==> src/rtl/cpu_debug_ctrl.sv <==
// cpu_debug_ctrl
//   Host-side debug controller for the pipelined CPU. Gates the CPU clock to run,
//   single-step or halt the core, stops it on a PC breakpoint, and while halted dumps
//   PC, x0..x31 and a data-memory window as a tagged word stream on a valid/ready port.
//
// Ports
//   clk, rstn                   clock, asynchronous active-low reset
//   cmd_run/step/halt/dump      one-cycle command pulses (priority halt > dump > step > run)
//   bp_en, bp_addr              PC breakpoint enable and address
//   pc                          CPU IF-stage PC
//   rrd0 / rra0                 register debug read data / address (combinational read)
//   drd0 / dra0                 data-memory debug read data / word index
//   cpu_clk_en                  CPU clock enable
//   out_valid/ready/data        dump stream handshake and word
//   out_kind, out_idx           word tag: 0=PC, 1=register, 2=memory; register no. or offset
//   busy, halted                busy in RUN/STEP/DUMP, halted in IDLE
//   bp_hit, dump_done           one-cycle status pulses

module cpu_debug_ctrl #(
  parameter int unsigned DM_BASE  = 0,
  parameter int unsigned DM_WORDS = 16
) (
  input  logic        clk,
  input  logic        rstn,
  input  logic        cmd_run,
  input  logic        cmd_step,
  input  logic        cmd_halt,
  input  logic        cmd_dump,
  input  logic        bp_en,
  input  logic [31:0] bp_addr,
  input  logic [31:0] pc,
  input  logic [31:0] rrd0,
  input  logic [31:0] drd0,
  output logic        cpu_clk_en,
  output logic [4:0]  rra0,
  output logic [31:0] dra0,
  output logic        out_valid,
  input  logic        out_ready,
  output logic [31:0] out_data,
  output logic [1:0]  out_kind,
  output logic [9:0]  out_idx,
  output logic        busy,
  output logic        halted,
  output logic        bp_hit,
  output logic        dump_done
);

  // Last dump item: PC (0), registers (1..32), memory words (33..32+DM_WORDS).
  localparam logic [10:0] LastItem = 11'(32 + DM_WORDS);

  typedef enum logic [2:0] {
    StIdle,
    StRun,
    StStep,
    StDumpAddr,
    StDumpCap,
    StDumpOut
  } state_e;

  state_e      state_q, state_d;
  logic [10:0] item_q, item_d;
  logic        armed_q;
  logic [4:0]  rra0_q, rra0_d;
  logic [31:0] dra0_q, dra0_d;
  logic [31:0] out_data_q, out_data_d;
  logic [1:0]  out_kind_q, out_kind_d;
  logic [9:0]  out_idx_q, out_idx_d;
  logic        out_valid_q, out_valid_d;
  logic        bp_hit_q, bp_hit_d;
  logic        dump_done_q, dump_done_d;

  logic        bp_stop;
  logic        item_is_pc;
  logic        item_is_reg;
  logic [4:0]  reg_num;
  logic [9:0]  reg_idx;
  logic [9:0]  mem_idx;
  logic [31:0] mem_addr;

  // armed_q is only high when the previous cycle was also RUN, so the first RUN cycle
  // always lets the CPU move off a breakpoint PC.
  assign bp_stop = armed_q & bp_en & (pc == bp_addr);

  assign item_is_pc  = (item_q == 11'd0);
  assign item_is_reg = (item_q <= 11'd32);
  // item 32 wraps to 31 in five bits, which is the intended register number.
  assign reg_num     = item_q[4:0] - 5'd1;
  assign reg_idx     = item_q[9:0] - 10'd1;
  assign mem_idx     = item_q[9:0] - 10'd33;
  assign mem_addr    = 32'(DM_BASE) + {21'b0, item_q} - 32'd33;

  always_comb begin
    state_d     = state_q;
    item_d      = item_q;
    rra0_d      = rra0_q;
    dra0_d      = dra0_q;
    out_data_d  = out_data_q;
    out_kind_d  = out_kind_q;
    out_idx_d   = out_idx_q;
    out_valid_d = out_valid_q;
    bp_hit_d    = 1'b0;
    dump_done_d = 1'b0;

    unique case (state_q)
      StIdle: begin
        if (cmd_halt) begin
          state_d = StIdle;
        end else if (cmd_dump) begin
          state_d = StDumpAddr;
          item_d  = 11'd0;
        end else if (cmd_step) begin
          state_d = StStep;
        end else if (cmd_run) begin
          state_d = StRun;
        end
      end

      StRun: begin
        if (cmd_halt || bp_stop) begin
          state_d = StIdle;
        end
        bp_hit_d = bp_stop;
      end

      StStep: begin
        state_d = StIdle;
      end

      StDumpAddr: begin
        if (!item_is_pc) begin
          if (item_is_reg) begin
            rra0_d = reg_num;
          end else begin
            dra0_d = mem_addr;
          end
        end
        state_d = StDumpCap;
      end

      StDumpCap: begin
        if (item_is_pc) begin
          out_data_d = pc;
          out_kind_d = 2'd0;
          out_idx_d  = 10'd0;
        end else if (item_is_reg) begin
          out_data_d = rrd0;
          out_kind_d = 2'd1;
          out_idx_d  = reg_idx;
        end else begin
          out_data_d = drd0;
          out_kind_d = 2'd2;
          out_idx_d  = mem_idx;
        end
        out_valid_d = 1'b1;
        state_d     = StDumpOut;
      end

      StDumpOut: begin
        if (out_valid_q && out_ready) begin
          out_valid_d = 1'b0;
          if (item_q == LastItem) begin
            dump_done_d = 1'b1;
            state_d     = StIdle;
          end else begin
            item_d  = item_q + 11'd1;
            state_d = StDumpAddr;
          end
        end
      end

      default: begin
        state_d = StIdle;
      end
    endcase
  end

  always_ff @(posedge clk or negedge rstn) begin
    if (!rstn) begin
      state_q     <= StIdle;
      item_q      <= 11'd0;
      armed_q     <= 1'b0;
      rra0_q      <= 5'd0;
      dra0_q      <= 32'd0;
      out_data_q  <= 32'd0;
      out_kind_q  <= 2'd0;
      out_idx_q   <= 10'd0;
      out_valid_q <= 1'b0;
      bp_hit_q    <= 1'b0;
      dump_done_q <= 1'b0;
    end else begin
      state_q     <= state_d;
      item_q      <= item_d;
      armed_q     <= (state_q == StRun);
      rra0_q      <= rra0_d;
      dra0_q      <= dra0_d;
      out_data_q  <= out_data_d;
      out_kind_q  <= out_kind_d;
      out_idx_q   <= out_idx_d;
      out_valid_q <= out_valid_d;
      bp_hit_q    <= bp_hit_d;
      dump_done_q <= dump_done_d;
    end
  end

  // Gated the same cycle the breakpoint PC is seen: the instruction is fetched, not advanced.
  assign cpu_clk_en = ((state_q == StRun) & ~bp_stop) | (state_q == StStep);

  assign busy      = (state_q != StIdle);
  assign halted    = (state_q == StIdle);
  assign rra0      = rra0_q;
  assign dra0      = dra0_q;
  assign out_valid = out_valid_q;
  assign out_data  = out_data_q;
  assign out_kind  = out_kind_q;
  assign out_idx   = out_idx_q;
  assign bp_hit    = bp_hit_q;
  assign dump_done = dump_done_q;

endmodule

==> config.mk <==
export PLATFORM = asap7
export DESIGN_NAME = cpu_debug_ctrl
export DESIGN_NICKNAME = d
export VERILOG_FILES = /design/src/rtl/cpu_debug_ctrl.sv
export SDC_FILE = /design/constraint.sdc
export NUM_CORES = 1
export LEC_CHECK = 0
export BUFFER_PORTS_ARGS = -buffer_cell BUFx2_ASAP7_75t_R
export CAP_MARGIN = 20
export CORE_MARGIN = 1
export CORE_UTILIZATION = 51
export CORNER = TC
export CTS_CLUSTER_DIAMETER = 25
export DETAILED_ROUTE_END_ITERATION = 7
export PLACE_DENSITY = 0.84
export REMOVE_ABC_BUFFERS = 1
export SLEW_MARGIN = 20
export SYNTH_ARGS = -nofsm -noshare
export SYNTH_HDL_FRONTEND = slang
export SYNTH_SLANG_ARGS = --single-unit
==> constraint.sdc <==
# times in ps, capacitances in fF
create_clock -name clk -period 430 [get_ports clk]
set_input_delay 86 -clock clk [delete_from_list [all_inputs] [get_ports clk]]
set_output_delay 86 -clock clk [all_outputs]
set_load 2 [all_outputs]
# ---- Word level (Yosys, flattened, before mapping)
# Index checks and enable logic that the tools add are counted.
dict set report word_totals {
  out_inout_bits 87
  inputBits 136
  regBits 99
  elab_cells 74
}
dict set report classes {
  reduce_logical 12
  muxes 25
  magnitude_cmp 1
  n_eq_ne 13
  addsub 5
  n_bitwise 7
}
# operator n
set ops {}
lappend ops {{32-bit two-way mux} 2}
lappend ops {{11-bit two-way mux} 4}
lappend ops {{32-bit == test} 1}
lappend ops {{11-bit one-hot mux with 2 select lines} 1}
lappend ops {{10-bit two-way mux} 2}
lappend ops {{3-bit two-way mux} 6}
lappend ops {{3-bit one-hot mux with 5 select lines} 1}
lappend ops {{11-bit by 6-bit subtractor with 12-bit output, second input constant} 1}
lappend ops {{11-bit by 1-bit adder with 11-bit output, second input constant} 1}
lappend ops {{11-bit by 6-bit == test with 1-bit output, second input constant} 1}
lappend ops {{11-bit by 6-bit <= comparator with 1-bit output, second input constant} 1}
lappend ops {{11-bit logical NOT} 1}
lappend ops {{2-bit != test, second input constant} 5}
lappend ops {{10-bit by 1-bit subtractor with 10-bit output, second input constant} 1}
lappend ops {{10-bit by 6-bit subtractor with 10-bit output, second input constant} 1}
lappend ops {{3-bit AND reduction} 3}
lappend ops {{3-bit by 2-bit == test with 1-bit output, second input constant} 2}
lappend ops {{3-bit == test, second input constant} 2}
lappend ops {{2-bit two-way mux} 3}
lappend ops {{1-bit two-way mux} 5}
lappend ops {{5-bit != test, second input constant} 1}
lappend ops {{5-bit AND reduction} 1}
lappend ops {{5-bit by 1-bit subtractor with 5-bit output, second input constant} 1}
lappend ops {{2-bit nonzero test} 2}
lappend ops {{other kinds (10)} 14}

# ---- Longest topological paths before layout
# Gate-level depths: netlist of run 1.
dict set report logic_depth {
  word_depth 5
  depth_mapped 8
  depth_no_buf 7
}

# ---- Worst setup path before layout of run 1
# Ideal clock, no wire load.
dict set report synth_timing {
  path_kind {input -> output}
  start {input port bp_addr[6]}
  end {output port cpu_clk_en}
  required_ps 344.0
  n_path_buf 0
  arrival_ps 298.2
  slack_ps 45.8
  cell_stages 7
  path_cell_list {XOR2x2 -> AO221x1 -> OR4x1 -> OR4x1 -> OR4x1 -> AND3x1 -> OA21x2}
}
dict set report synth_via {
  elab_chain_cells 5
}
# item line
set synth_lines {}
lappend synth_lines {{start, declared} 30} ;# input logic [31:0] bp_addr,
lappend synth_lines {{32-bit == test} 82} ;# assign bp_stop = armed_q & bp_en & (pc == bp_addr);
lappend synth_lines {{1-bit AND} 82}
lappend synth_lines {{1-bit inverter} 206} ;# assign cpu_clk_en = ((state_q == StRun) & ~bp_stop) | (state_q == StStep);
lappend synth_lines {{1-bit AND} 206}
lappend synth_lines {{1-bit OR} 206}
lappend synth_lines {{end, declared} 34} ;# output logic cpu_clk_en,
# No other way between the ends.

# ---- Worst setup path in the final report of run 1
# Same ends and word-level chain as after synthesis.

==> results of run 1 <==
==> per-layer routing <==
| layer | track usage | wire length (um) | vias to the layer above | share of wire |
|---|---|---|---|---|
| M2 | 0.246 | 591 | 3238 | 0.31 |
| M6 | 0 | 0 | 0 | 0 |
| M4 | 0.0413 | 270 | 183 | 0.14 |
| M5 | 0.0540 | 172 | 0 | 0.091 |
| M7 | 0 | 0 | - | 0 |
| M3 | 0.222 | 858 | 534 | 0.45 |
| M1 | - | - | 2419 | - |
==> critical path, delay by kind of cell <==
family	cells	cell delay, ps
buf+inv	2	32
xor+xnor	1	25
compound gates	2	55
simple gates	4	139
==> worst max-delay path by stage <==
| stage | endpoint | slack (ps) | depth (start not counted) |
|---|---|---|---|
| after global routing | cpu_clk_en | 0.3 | 9 |
| after CTS | cpu_clk_en | 2 | 9 |
| final | cpu_clk_en | 5 | 9 |
| after global placement | cpu_clk_en | -4 | 9 |
| after detailed placement | cpu_clk_en | -6 | 9 |
| after floorplan | out_idx[0]$_DFFE_PN0P_ | -52 | 4 |
==> cell usage after synthesis (2+ instances only) <==
cell / n / area (sq um)
NOR2x1: 12 / 1.05
XOR2x2: 27 / 4.33
OA21x2: 40 / 4.08
OR2x2: 5 / 0.437
OAI21x1: 7 / 0.816
AO32x1: 2 / 0.233
OR3x1: 13 / 1.14
BUFx2: 53 / 3.86
OA211x2: 37 / 4.32
XNOR2x2: 8 / 1.28
AND5x1: 2 / 0.233
AO21x1: 50 / 4.37
AND2x2: 17 / 1.49
INVx1: 126 / 5.51
OR5x1: 5 / 0.583
NAND2x1: 43 / 3.76
OR4x1: 8 / 0.816
AOI21x1: 2 / 0.233
AND3x1: 50 / 4.37
DFFASRHQNx1: 79 / 29.9
AO22x1: 11 / 1.44
AO221x1: 2 / 0.292
==> metrics by stage <==
stage | TNS, ps | setup slack [ps] | power, mW | cells
2_1_floorplan | -2069 | -52.1 | 0.909 | 630
6_report | 0 | 5.27 | 1.24 | 971
5_1_grt | 0 | 0.338 | 1.29 | 971
4_1_cts | 0 | 2.38 | 1.24 | 970
3_5_place_dp | -5.85 | -5.85 | 1.10 | 953
3_3_place_gp | -4.03 | -4.03 | 1.09 | 953
==> cell families (layout without fill, tap and decap cells) <==
group	count (synthesis)	after routing	share of synthesized area
AO/OA/AOI/OAI	153	153	0.214
XOR/XNOR	35	35	0.0744
buffers and inverters	179	379	0.124
flip-flops	79	79	0.397
other	1	79	0.000580
AND/OR/NAND/NOR	158	158	0.189
==> power by group through the flow <==
stage          Combinational [mW]  Sequential, mW  Clock [mW]
3_5_place_dp                0.705           0.393           0
6_report                    0.711           0.386       0.143
4_1_cts                     0.709           0.386       0.144
5_1_grt                     0.746           0.392       0.152
2_1_floorplan               0.521           0.388           0
3_3_place_gp                0.701           0.391           0
==> layout make-up <==
class                           instances  area share
Tap cell                               88      0.0264
Clock buffer                           11      0.0133
Tie cell                               79      0.0355
Clock inverter                          5     0.00689
Timing Repair Buffer                  237       0.183
Multi-Input combinational cell        346       0.371
Sequential cell                        79       0.308
Inverter                              126      0.0566
==> sequential cells by signal (all words and copies together), names as in the netlist <==
| register | count |
|---|---|
| out_data | 32 |
| dra0 | 12 |
| item_q | 11 |
| out_idx | 10 |
| rra0 | 5 |
| state_q | 3 |
| out_kind | 2 |
| armed_q | 1 |
| bp_hit | 1 |
| dump_done | 1 |
| out_valid | 1 |
==> placed cells by master, fill, tap and decap left out, drive strengths merged, types with 8 or more instances in the layout <==
| cell type | netlist | routed |
|---|---|---|
| BUF | 53 | 248 |
| INV | 126 | 130 |
| DFFASRHQN | 79 | 79 |
| TIEHI | 1 | 79 |
| AND3 | 50 | 50 |
| AO21 | 50 | 50 |
| NAND2 | 43 | 43 |
| OA21 | 40 | 40 |
| OA211 | 37 | 37 |
| XOR2 | 27 | 27 |
| AND2 | 18 | 18 |
| OR3 | 13 | 13 |
| NOR2 | 12 | 12 |
| AO22 | 11 | 11 |
| OR4 | 8 | 8 |
| XNOR2 | 8 | 8 |
==> what timing repair did <==
action / 4_1_cts / 5_1_grt
setup buffers: 1 / 1
pin swaps: 1 / 5
endpoints found under the setup margin: 1 / 1
gates resized for setup: 0 / 6
==> reports/qor.txt, run 1 <==
run status: complete, no violations
final core occ: 0.677
Detailed Route WL: 1890 um
fin crit share: 0.988
Slew Viols, Final: 0
Slew headroom: 0.567
RePlAce Congestion: 0.626
drt first-iter violations: 201
count of cell types in the netlist: 28
clk slew on worst S/H paths: 27 ps
Setup crit end kind: output port
first-pass GRT wire length: 2870 um
# Max-Cap Violations: 0
DR DRC count: 0
Mapped Area: 75.4 sq um
CTS Buffer Depth: 2
# fillers: 794
Worst Setup SP: bp_addr[6]
Root Buffer: BUFx4
fin nets: 1014
Seq. cell area: 29.9 sq um
Leakage: 70.8 nW
Final ANT Viol Nets: 0
pwr dens: 12700 nW/um^2
Flop pwr share: 0.311
fmax: 2.35 GHz
worst hold path class: in2async
vias: 6374
CP Data Arrival Time: 339 ps
NetSw: 462 uW
cells after synthesis: 605
clk sink count: 79
worst path required time: 344 ps
CTS tree: done
sw frac: 0.372
Peak VDD IR: 3.12 mV
Main synth FF type: DFFASRHQNx1
std cell rows: 44
Syn-to-layout area delta: 29.0%
YS warnings: 1
CP max stage cell: OR4x1
RSZ-0062 raised after global routing: false
Num CTS Buffers: 9
diode count: 0
Syn Area/Cell: 0.125 sq um
reg-to-reg setup timing slack: 68 ps
Multi-input gate area: 36.1 sq um
share of cells above drive strength 1: 0.442
DIE HEIGHT: 14.2 um
core footprint: 144 sq um
Worst path most repeated cell: OR4x1
Worst Tran Pin Value: 139 ps
Initial Util: 0.525
Ports: 223
internal power: 778 uW
Hold Fails Final Rpt: 0
worst skew pair latency: 65 ps
Pre-antenna DRT Iters: 4
min Tclk post-route: 425 ps
hold_ws: 45.0 ps
worst-path fanout max: 2
largest stage delay on the critical path: 46 ps
#FFs+latches synth: 79
total global routing overflow: 0
CP Cell Sequence: BUFx3, XOR2x2, AO221x1, OR4x1, OR4x1, OR4x1, AND3x1, OA21x2, BUFx6f
hold_buf cts: 0
vias in the first global route: 5915
HPWL Detailed: 1460 um
Seq/Total Area, Yosys: 0.397
worst clock skew: 4.87 ps
Final setup viols: 0
routed len/inst: 1.95 um
FF-to-FF Start: item_q[8]$_DFFE_PN0P_
combinational power share: 0.573
largest net degree at the start of global routing: 80
Die X: 14.2 um
worst reg2reg path endpoint: out_data[12]$_DFFE_PN0P_
CP Launch Type: input port
total die area: 201 sq um
htree depth: 3
reg2reg path depth: 6
part of the power in the clock network: 0.115
final instance area: 97.3 sq um
kind of critical path: in2out
I/O Buffers: 222
placed inst area: 95.0 sq um
via/cell ratio: 6.56
Async SR Flop Fraction: 1.00
aggregate global-route resource usage: 0.114
(Power assumes the default switching activity.)
==> run 2, diff against run 1 <==
Settings changed: CELL_PAD_IN_SITES_DETAIL_PLACEMENT from default to 2, CELL_PAD_IN_SITES_GLOBAL_PLACEMENT from default to 2, CORE_UTILIZATION 51 to 31, PLACE_DENSITY 0.84 to 0.85.
==> run 2 against run 1 <==
Clock power up 10%; register-to-register slack about the same; hold slack worse by 6.8 ps; highest routed layer unchanged.
==> reports/qor.txt, run 2 (synthesized netlist as in run 1, its figures left out) <==
clk slew on worst S/H paths: 26 ps
commonest non-fill, non-tap cell in the layout: BUFx2
Root Buffer: BUFx4
Worst Tran Pin Value: 147 ps
Peak VDD IR: 3.02 mV
RSZ-0062 raised after global routing: false
CP Launch Type: input port
std cell rows: 57
diode count: 0
drt first-iter violations: 147
Die X: 17.6 um
I/O Buffers: 222
htree depth: 3
hold_ws: 38.2 ps
Num CTS Buffers: 9
fmax: 2.36 GHz
vias in the first global route: 6445
fin worst setup slack: 6.04 ps
hold_buf cts: 0
min Tclk post-route: 424 ps
placed inst area: 95.9 sq um
DR DRC count: 0
first-pass GRT wire length: 3380 um
run status: complete, no violations
via/cell ratio: 6.40
most frequent cells in the layout: 219 x BUFx2, 126 x INVx1, 79 x DFFASRHQNx1, 79 x TIEHIx1, 50 x AND3x1
Hold Fails Final Rpt: 0
dpl ws: -3.35 ps
final instance area: 98.1 sq um
total die area: 310 sq um
# Max-Cap Violations: 0
fin nets: 1013
HPWL Detailed: 1800 um
worst-path fanout max: 2
RePlAce Congestion: 0.551
core footprint: 239 sq um
worst path required time: 344 ps
aggregate global-route resource usage: 0.0880
total global routing overflow: 0
Initial Util: 0.315
Final ANT Viol Nets: 0
final core occ: 0.410
CTS Buffer Depth: 2
largest net degree at the start of global routing: 52
Power Total: 1.26 mW
CP Data Arrival Time: 338 ps
Detailed Route WL: 2270 um
Ports: 223
fin crit share: 0.986
max FFs per register: 32
Multi-input gate area: 36.1 sq um
Slew headroom: 0.542
share of cells above drive strength 1: 0.441
worst hold path class: in2async
# fillers: 1602
pwr dens: 12900 nW/um^2
clk sink count: 79
Syn-to-layout area delta: 30.0%
Leakage: 71.2 nW
routed len/inst: 2.28 um
CTS tree: done
Setup crit end kind: output port
Seq. cell area: 29.9 sq um
worst clock skew: 3.67 ps
Pre-antenna DRT Iters: 4
worst skew pair latency: 65 ps
kind of critical path: in2out
Slew Viols, Final: 0
DIE HEIGHT: 17.6 um
Final setup viols: 0
vias: 6378
## run 2: changes by cell type in the layout (fill, tap and decap cells not counted), moves of 2 or more
cell / previous run / this run
INVx4: 4 / 0
BUFx10: 1 / 4
BUFx3: 14 / 12
INVx3: 0 / 2
## run 2: worst max-delay path, cell delays in order
cell	delay [ps]
BUFx4f	15
XOR2x2	27
AO221x1	30
OR4x1	35
OR4x1	36
OR4x1	44
AND3x1	21
OA21x2	25
BUFx6f	18
## run 2: final cells by class
type,instances,area share
Clock inverter,3,0.00253
Timing Repair Buffer,236,0.181
Sequential cell,79,0.305
Inverter,126,0.0562
Tap cell,114,0.0339
Clock buffer,13,0.0174
Tie cell,79,0.0352
Multi-Input combinational cell,346,0.368
## run 2: final timing paths
| kind | start | end | slack, ps | cells past startpoint |
|---|---|---|---|---|
| max | pc[6] | cpu_clk_en | 6 | 9 |
| min | rstn | out_data[24]$_DFFE_PN0P_ | 38 | 1 |
| max reg2reg | state_q[1]$_DFFE_PN0P_ | item_q[10]$_DFFE_PN0P_ | 68 | 7 |
| min reg2reg | dra0[10]$_DFFE_PN0P_ | dra0[10]$_DFFE_PN0P_ | 57 | 1 |
| max in group asynchronous | rstn | dra0[9]$_DFFE_PN0P_ | 282 | 2 |
| min in group clk | out_ready | out_valid$_DFFE_PN0P_ | 46 | 3 |
## run 2: power breakdown
group	internal [mW]	switching [mW]	total (mW)
sequential	0.334	0.0527	0.386
combinational	0.383	0.335	0.718
clock	0.0778	0.0801	0.158
total	0.794	0.468	1.26
## run 2: through the flow
step / TNS, ps / std cells
after floorplan: -2069 / 630
after global placement: -0.361 / 979
after detailed placement: -3.35 / 979
after CTS: 0 / 995
after global routing: 0 / 996
final: 0 / 996
## run 2: what timing repair did
item,in CTS,in global routing
pin swaps,1,5
gates cloned,0,0
setup buffers,0,1
resized for setup,0,5
setup endpoints to repair,1,1
## run 2: metal layers
layer  vias up  global-route usage  routed length [um]
M1        2417                   -                   -
M2        3391               0.179                 801
M3         360               0.179                1060
M4         210              0.0252                 176
M5           0              0.0485                 231
M6           0                   0                   0
M7           -                   0                   0
==> run 3, diff against run 2 <==
Settings changed: SETUP_SLACK_MARGIN from default to 10.0.
==> run 3 against run 2 <==
Sequential share of layout area about the same; die area did not move; fmax grew 1.0%; utilization about the same; global-route usage about the same; count of clock-buffer cells in the layout unchanged; combinational power about the same; register-to-register slack barely moved; first-iteration DRC count down 9.5%.
==> reports/qor.txt, run 3 (synthesized netlist as in run 1, its figures left out) <==
run status: complete, no violations
pwr dens: 12900 nW/um^2
WP depth: 9
htree depth: 3
placed cells: 979
reg2reg path depth: 7
I/O Buffers: 222
Slew Viols, Final: 0
Die X: 17.6 um
worst skew pair latency: 65 ps
core footprint: 239 sq um
Setup TNS: 0 ps
Syn-to-layout area delta: 30.1%
M2 wire length: 812 um
Worst path most repeated cell: OR4x1
Initial Util: 0.315
clk sink count: 79
Root Buffer: BUFx4
M3 routed WL: 1060 um
final std cells w/o fill: 996
total global routing overflow: 0
Setup crit end kind: output port
vias in the first global route: 6451
CP Data Arrival Time: 334 ps
drt first-iter violations: 133
# fillers: 1600
hold_buf cts: 0
largest stage delay on the critical path: 39 ps
CP Cell Sequence: BUFx4f, XOR2x2, AO221x1, OR4x1, OR4x1, OR4x1, AND3x1, OA21x2, BUFx6f
WP buf/inv: 2
CP Launch Type: input port
vias: 6389
worst hold path class: in2async
Multi-input gate area: 36.1 sq um
clk slew on worst S/H paths: 26 ps
CP max stage cell: OR4x1
Detailed Route WL: 2270 um
CP delay by family, top: simple AND/OR/NAND/NOR gates
DR DRC count: 0
commonest non-fill, non-tap cell in the layout: BUFx2
worst-path fanout max: 2
Worst Tran Pin Value: 147 ps
fin nets: 1013
Final setup viols: 0
max FFs per register: 32
end of the critical path: cpu_clk_en
aggregate global-route resource usage: 0.0880
share of cells above drive strength 1: 0.441
Pre-antenna DRT Iters: 4
worst path required time: 344 ps
via/cell ratio: 6.41
reg-to-reg setup timing slack: 69 ps
FF-to-FF Start: state_q[1]$_DFFE_PN0P_
DIE HEIGHT: 17.6 um
Leakage: 71.3 nW
CTS tree: done
CTS Buffer Depth: 2
DR WL M4: 169 um
fin crit share: 0.976
Slew headroom: 0.542
std cell rows: 57
min Tclk post-route: 420 ps
RePlAce Congestion: 0.551
Peak VDD IR: 3.02 mV
HPWL Detailed: 1800 um
largest net degree at the start of global routing: 52
Hold Fails Final Rpt: 0
most frequent cells in the layout: 219 x BUFx2, 126 x INVx1, 79 x DFFASRHQNx1, 79 x TIEHIx1, 50 x AND3x1
first-pass GRT wire length: 3390 um
routed len/inst: 2.28 um
RSZ-0062 raised after global routing: true
diode count: 0
# Max-Cap Violations: 0
total die area: 310 sq um
kind of critical path: in2out
fmax: 2.38 GHz
worst reg2reg path endpoint: item_q[10]$_DFFE_PN0P_
Final ANT Viol Nets: 0
Worst Setup SP: bp_addr[6]
worst clock skew: 3.74 ps
Ports: 223
Seq. cell area: 29.9 sq um
Num CTS Buffers: 9
## run 3: cell count changes in the layout (fill, tap and decap cells not counted)
cell    before  now
BUFx3       12   11
BUFx6f       3    4
## run 3: routing by layer
layer,GRT usage,share of wire
M6,0,0
M3,0.179,0.47
M7,0,0
M2,0.180,0.36
M4,0.0252,0.074
M5,0.0485,0.10
## run 3: area by class of cell
| class | instances | share of cell area |
|---|---|---|
| Multi-Input combinational cell | 346 | 0.368 |
| Sequential cell | 79 | 0.305 |
| Timing Repair Buffer | 236 | 0.182 |
| Inverter | 126 | 0.0562 |
| Tie cell | 79 | 0.0352 |
| Tap cell | 114 | 0.0339 |
| Clock buffer | 13 | 0.0174 |
| Clock inverter | 3 | 0.00253 |
## run 3: worst min-delay path by stage
stage	depth (start not counted)	from	slack [ps]	to
floorplan	1	out_idx[5]$_DFFE_PN0P_	55	out_idx[5]$_DFFE_PN0P_
global placement	1	out_idx[5]$_DFFE_PN0P_	57	out_idx[5]$_DFFE_PN0P_
detailed placement	1	dra0[10]$_DFFE_PN0P_	58	dra0[10]$_DFFE_PN0P_
CTS	1	rstn	38	out_data[29]$_DFFE_PN0P_
global route	1	rstn	36	out_data[3]$_DFFE_PN0P_
finish	1	rstn	38	out_data[24]$_DFFE_PN0P_
## run 3: report_power, final
group / switching, mW / internal, mW
registers: 0.0524 / 0.334
clock network: 0.0804 / 0.0778
logic: 0.335 / 0.383
total: 0.468 / 0.795
## run 3: through the flow
| stage | util | instance area, sq um | total power [mW] | worst slack [ps] | hold WS (ps) |
|---|---|---|---|---|---|
| after global routing | 0.410 | 98.1 | 1.32 | 6.14 | 35.6 |
| after floorplan | - | 75.0 | 0.909 | -52.1 | 54.8 |
| final | 0.410 | 98.1 | 1.26 | 10.3 | 38.2 |
| after global placement | 0.401 | 95.9 | 1.10 | -0.361 | 57.5 |
| after CTS | 0.410 | 98.1 | 1.27 | 10.6 | 38.2 |
| after detailed placement | 0.401 | 95.9 | 1.11 | -3.35 | 58.2 |
## run 3: repair_timing
item	4_1_cts	5_1_grt
pin swaps	5	0
hold endpoints to repair	0	0
setup buffers	1	0
resized for setup	7	0
setup endpoints to repair	1	1
## run 3: worst reg2reg max path, stage delays in order (launching register included)
cell	delay, ps
DFFASRHQNx1	85
INVx1	29
OR5x1	56
AO211x2	37
OR3x1	44
OR3x1	39
XOR2x2	37
AND2x4	18
